**config.mk**
```make
export PLATFORM = asap7
export DESIGN_NAME = wifi_tx_puncturer
export DESIGN_NICKNAME = d
export VERILOG_FILES = /design/src/rtl/wifi_tx_puncturer.sv
export SDC_FILE = /design/constraint.sdc
export NUM_CORES = 1
export LEC_CHECK = 0
export BUFFER_PORTS_ARGS = -buffer_cell BUFx4_ASAP7_75t_R
export CAP_MARGIN = 10
export CORE_AREA = 1 1 5.4 9.8
export CORNER = TC
export DETAILED_ROUTE_END_ITERATION = 16
export DIE_AREA = 0 0 6.4 10.8
export PLACE_DENSITY = 0.84
export SETUP_SLACK_MARGIN = 50.0
export SLEW_MARGIN = 20
export SYNTH_ARGS = -nofsm -noshare
export SYNTH_HDL_FRONTEND = slang
export SYNTH_SLANG_ARGS = --single-unit
```
**constraint.sdc**
```tcl
# times in ps, capacitances in fF
create_clock -name clk -period 905 [get_ports clk]
set_input_delay 90.5 -clock clk [delete_from_list [all_inputs] [get_ports clk]]
set_output_delay 90.5 -clock clk [all_outputs]
set_load 2 [all_outputs]
```
**src/rtl/wifi_tx_puncturer.sv**
```systemverilog
// rtl/wifi_tx_puncturer.sv - multi-rate 802.11a convolutional-code puncturer with frame drain
// Optional 5/6 rate: define WIFI_PUNCT_RATE56_EN (otherwise rate_sel=11 acts as 3/4).
module wifi_tx_puncturer #(
    parameter int CNT_W    = 3,
    parameter int BITCNT_W = 16
) (
    input  logic                clk,
    input  logic                reset,
    input  logic                enable,
    input  logic [1:0]          rate_sel,
    input  logic                valid_in,
    input  logic [1:0]          data_in,
    output logic                ready_in,
    output logic                valid_out,
    output logic                data_out,
    output logic                finished,
    output logic [BITCNT_W-1:0] bit_count
);

    typedef enum logic [1:0] {IDLE, RUN, DRAIN, DONE} state_t;

    state_t             state, state_nxt;
    logic [1:0]         rate_q;
    logic [1:0]         hold;       // [1]=A, [0]=B of the pair being serialised
    logic [1:0]         mask;       // {keepA, keepB} still to be emitted
    logic [1:0]         keep;
    logic [CNT_W-1:0]   pat_cnt;
    logic [CNT_W-1:0]   period_m1;
    logic               transfer;
    logic               frame_start;

    // Pattern period is fixed by the rate latched at frame start.
    always_comb begin
        period_m1 = '0;
        case (rate_q)
            2'b00:   period_m1 = CNT_W'(0);
            2'b01:   period_m1 = CNT_W'(1);
            2'b10:   period_m1 = CNT_W'(2);
`ifdef WIFI_PUNCT_RATE56_EN
            default: period_m1 = CNT_W'(4);
`else
            default: period_m1 = CNT_W'(2);
`endif
        endcase
    end

    // Every supported pattern keeps AB at position 0, then alternates A (odd) / B (even).
    always_comb begin
        keep = 2'b11;
        if (pat_cnt != '0)
            keep = pat_cnt[0] ? 2'b10 : 2'b01;
    end

    // A new pair fits once at most one bit of the held pair remains, so pop and load can share an edge.
    assign ready_in    = (state == RUN) && enable && (mask != 2'b11);
    assign transfer    = valid_in && ready_in;
    assign frame_start = (state == IDLE) && enable;

    // Frame sequencing: run while enabled, then drain the hold register before signalling done.
    always_comb begin
        state_nxt = state;
        case (state)
            IDLE:    if (enable)        state_nxt = RUN;
            RUN:     if (!enable)       state_nxt = DRAIN;
            DRAIN:   if (mask == 2'b00) state_nxt = DONE;
            DONE:                       state_nxt = IDLE;
            default:                    state_nxt = IDLE;
        endcase
    end

    // State, rate and pattern position registers.
    always_ff @(posedge clk or negedge reset) begin
        if (!reset) begin
            state   <= IDLE;
            rate_q  <= 2'b00;
            pat_cnt <= '0;
        end else begin
            state <= state_nxt;
            if (frame_start) begin
                rate_q  <= rate_sel;
                pat_cnt <= '0;
            end else if (transfer) begin
                pat_cnt <= (pat_cnt >= period_m1) ? '0 : pat_cnt + CNT_W'(1);
            end
        end
    end

    // Hold register and serialiser: emit A before B, load a new pair when accepted.
    always_ff @(posedge clk or negedge reset) begin
        if (!reset) begin
            hold      <= 2'b00;
            mask      <= 2'b00;
            valid_out <= 1'b0;
            data_out  <= 1'b0;
        end else begin
            valid_out <= (mask != 2'b00);
            if (mask != 2'b00)
                data_out <= mask[1] ? hold[1] : hold[0];
            if (transfer) begin
                hold <= data_in;
                mask <= keep;
            end else if (mask[1]) begin
                mask <= {1'b0, mask[0]};
            end else begin
                mask <= 2'b00;
            end
        end
    end

    // Frame bit counter (saturating, kept after DONE) and the one-cycle finished pulse.
    always_ff @(posedge clk or negedge reset) begin
        if (!reset) begin
            bit_count <= '0;
            finished  <= 1'b0;
        end else begin
            finished <= (state_nxt == DONE);
            if (frame_start)
                bit_count <= '0;
            else if ((mask != 2'b00) && (bit_count != '1))
                bit_count <= bit_count + BITCNT_W'(1);
        end
    end

endmodule
```
Word-level counts from Yosys, hierarchy flattened
Cells that the tools add are included.

Register bits after elaboration: 30.

$add $sub $neg: 2. Equal/unequal tests: 8. Multiplexer cells: 15. $lt $le $gt $ge: 1. Reduce and logical (&&, ||, !) cells: 12.

Operators with widths (number): $mux W16 (2); $add A16 B1 Y16 const B (1); $ne A16 B16 Y1 const B (1); $mux W2 (6); $mux W3 (3); $pmux W2 S4 (1); $eq A2 B2 Y1 const B (3); $logic_not A2 Y1 (3); $reduce_bool A2 Y1 (3); $logic_and A1 B1 Y1 (5); $eq A2 B1 Y1 const B (2); $pmux W2 S2 (1); $add A3 B1 Y3 const B (1); $ge A3 B3 Y1 (1); $reduce_bool A3 Y1 (1); $mux W1 (2); $ne A2 B1 Y1 const B (1); $ne A2 B2 Y1 const B (1).

Logic depth before layout (Yosys ltp)
Depth in word-level cells: 6. Gate-level depth with buffers: 6. Mapped depth without buffers: 5.

Least setup slack after synthesis
Ideal clock, no wire load.

Kind: register to register. Start point: register bit_count[0]. End point: register bit_count[12]. Library setup time: 21.9 ps. Cell stages (with the launch flop): 6. Path slack: 590.4 ps. Arrival time: 292.7 ps. Clock period less this slack: 314.6 ps. Cells stage by stage: DFFASRHQNx1 > OR4x2 > OR5x1 > OR3x1 > NAND2x1 > AND4x2.

Word-level cells in the longest chain between the ends: 3.

Ends and longest elaborated chain: from (decl) (line 17) `output logic [BITCNT_W-1:0] bit_count`; from (signal assigned) (line 120) `bit_count <= bit_count + BITCNT_W'(1);`; $add A16 B1 Y16 / $ne A16 B16 Y1 (equally long branches) (line 120, 119); $mux W16 / $logic_and A1 B1 Y1 (equally long branches) (line 119) `else if ((mask != 2'b00) && (bit_count != '1))`; $mux W16 / $reduce_bool A2 Y1 (equally long branches).

Parallel ways exist; a longest one is shown, timed or not. The select of a mux whose other input is x is not followed. A chain may end at the register's enable or synchronous reset.

Final worst setup path
Ends and elaborated chain as after synthesis.

==> flow_summary.yaml <==
cts:
  cts.sinks: 29
  cts_tree: "built"
  cts_max_level: 2
  cts_made_buffers: 5
  holdBufCountCts: 0
  cts_root_buffer: "BUFx2"
  postCtsSetupBuffers: 0
  post_cts_resized: 0
  clk-insertion-delay-late_ps: 50
  path_clk_slew_ps: 27
  clockBufferDepth: 2
placement:
  place_hpwl_um: 305
  gp_congestion: 0.532
  placement.io_buffers: 27
  placed_cells: 265
sta:
  rsz0062_at_grt: "no"
  worst_slew_pin_slew_ps: 123
  finalSetupViolCount: 0
  slew_headroom_pct: 61.4
  hold_viol: 0
  slew_violations: 0
  fin_crit_ps: 333
  fin_setup_tns_ps: 0
  max_freq_ghz: 3.00
  timing.final.crit_share_pct: 36.8
  skew_ps: 3.99
critical_path:
  slowest_delay_ps: 84
  critPathTopFamily: "simple AND/OR/NAND/NOR gates"
  required_ps: 937
  crit_chain: "OR4x2, OR5x1, OR3x1, NAND2x1, AND4x2"
  startpoint_type: "flip-flop"
  cp_num_buf_inv: 0
  criticalPathCategory: "flip-flop to flip-flop"
  critPathSlowestCell: "DFFASRHQNx1"
  crit_fanout: 7
  worstPathArrival_ps: 365
  end_kind: "flip-flop"
yosys:
  yosysMostFrequentCell: "DFFASRHQNx1"
  yosys_warnings: 1
  ys_types: 30
  synth_common_cells: "DFFASRHQNx1 (29), INVx1 (27), AO21x1 (13)"
  yosys-top-cells-area: "DFFASRHQNx1 (52%), INVx1 (5.5%), AO21x1 (5.3%)"
  synthesis.area_um2: 21.3
  synth.largest_area_cell: "DFFASRHQNx1"
  synthArstFlopShare_pct: 100
  synth-seq-cells: 29
  syn_inst: 148
  synth_top_area_share_pct: 51.5
  ys_seq_area_share_pct: 51.5
  synth_top_flop_cell: "DFFASRHQNx1"
  syn_avg_cell_area_um2: 0.144
floorplan:
  die_h_um: 10.8
  row_count: 32
  initial_core_util_pct: 56.4
  core_um2: 37.8
  ios: 28
  fp.dieW_um: 6.40
  die-area_um2: 69.1
run:
  maxCapViolCount: 0
grt:
  grt_pass1_vias: 1550
  grtUsageTotal_pct: 7.70
  grt-ovfl-total: 0
  grt_pass1_wl_um: 667
  grt_max_degree: 30
power_and_ir_drop:
  vdd_drop_max_mv: 0.944
  power.density_mw_per_mm2: 3770
  finalPower_uw: 104
  p_leak_nw: 20.0
cells_and_area:
  diodes: 0
  final_nets: 216
  synthToLayoutAreaGrowth_pct: 29.4
  final_cells: 273
  drive_gt1_share_pct: 28.7
drt:
  wl_m3_um: 229
  drtAntennaViolNets: 0
  firstDrtPassIters: 2
  routedLengthm2_um: 115
  drt-initial-drc-count: 45
  dr_wl_m4_um: 28
  routed_via_density: 5.56
  wl_per_cell_um: 1.44
  post-route-drc-count: 0
  routed-via-count: 1519
  finalWirelength_um: 392
min_path:
  hold_path_class: "input pin to asynchronous set/reset pin"
outcome:
  status: "completed"
## power by group
group          internal (mW)  switching (mW)  leakage [nW]  total, mW
Sequential            0.0385         0.00818          4.40     0.0467
Combinational         0.0183          0.0180          15.1     0.0363
Clock                0.00882          0.0122         0.546     0.0210
## per-stage QoR
stage,hold slack [ps],cell area (µm²),worst slack [ps],utilization (%)
2_1_floorplan,66.8,22.6,590,-
3_3_place_gp,69.2,27.0,580,71.5
3_5_place_dp,70.4,27.0,576,71.5
4_1_cts,47.9,27.6,574,73.0
5_1_grt,45.8,27.6,569,73.0
6_report,47.8,27.6,572,73.0
## sequential cells by signal, summed over array words and instances, names as in the netlist, 2 cells and up
register / cells
hold: 2
rate_q: 2
pat_cnt: 2
state: 2
mask: 2
bit_count: 16
## logic make-up after synthesis
kind of cell              after synthesis  share of synthesized area, %
xor gates and xnor gates                3                          2.39
other                                   1                         0.205
and+or+nand+nor                        59                          26.7
buffers and inverters                  29                          6.29
DFF                                    29                          51.5
AOI/OAI and AO/OA                      27                          12.9
## metal layers
| metal | vias to the layer above | part of all wire (%) | GRT usage, % |
|---|---|---|---|
| M5 | 0 | 4.6 | 4.01 |
| M3 | 79 | 58 | 18.2 |
| M4 | 25 | 7.1 | 2.59 |
| M6 | 0 | 0 | 0 |
| M7 | - | 0 | 0 |
| M1 | 577 | - | - |
| M2 | 838 | 29 | 12.3 |
## placed cells by master (no fill, tap or decap), types with 6 or more instances in the layout
master,count
NOR2x1,8
BUFx2,8
BUFx4,27
TIEHIx1,29
NAND2x1,9
OR3x1,9
INVx1,27
AO21x1,13
OA21x2,6
DFFASRHQNx1,29
AND3x1,8
## cell type report
cell class | instances | area [µm²]
Tie cell | 29 | 1.27
Inverter | 27 | 1.18
Fill cell | 197 | 10.2
Sequential cell | 29 | 11.0
Multi-Input combinational cell | 89 | 8.95
Clock buffer | 8 | 0.583
Timing Repair Buffer | 27 | 2.76
Tap cell | 64 | 1.87
## path summary, 6_finish.rpt
check	start	to	slack, ps	cells past startpoint
min reg2reg	bit_count[15]$_DFFE_PN0P_	bit_count[15]$_DFFE_PN0P_	69	1
max reg2reg	bit_count[0]$_DFFE_PN0P_	bit_count[12]$_DFFE_PN0P_	572	5
min	reset	bit_count[11]$_DFFE_PN0P_	48	1
max	bit_count[0]$_DFFE_PN0P_	bit_count[12]$_DFFE_PN0P_	572	5
min in group clk	data_in[0]	hold[0]$_DFFE_PN0P_	67	2
max in group asynchronous	reset	bit_count[2]$_DFFE_PN0P_	833	1
## worst register-to-register path: cells and delay by family, from the launching register on
family | cells | stage delay [ps]
simple gates | 5 | 232
flops | 1 | 84
(Power assumes the default switching activity.)
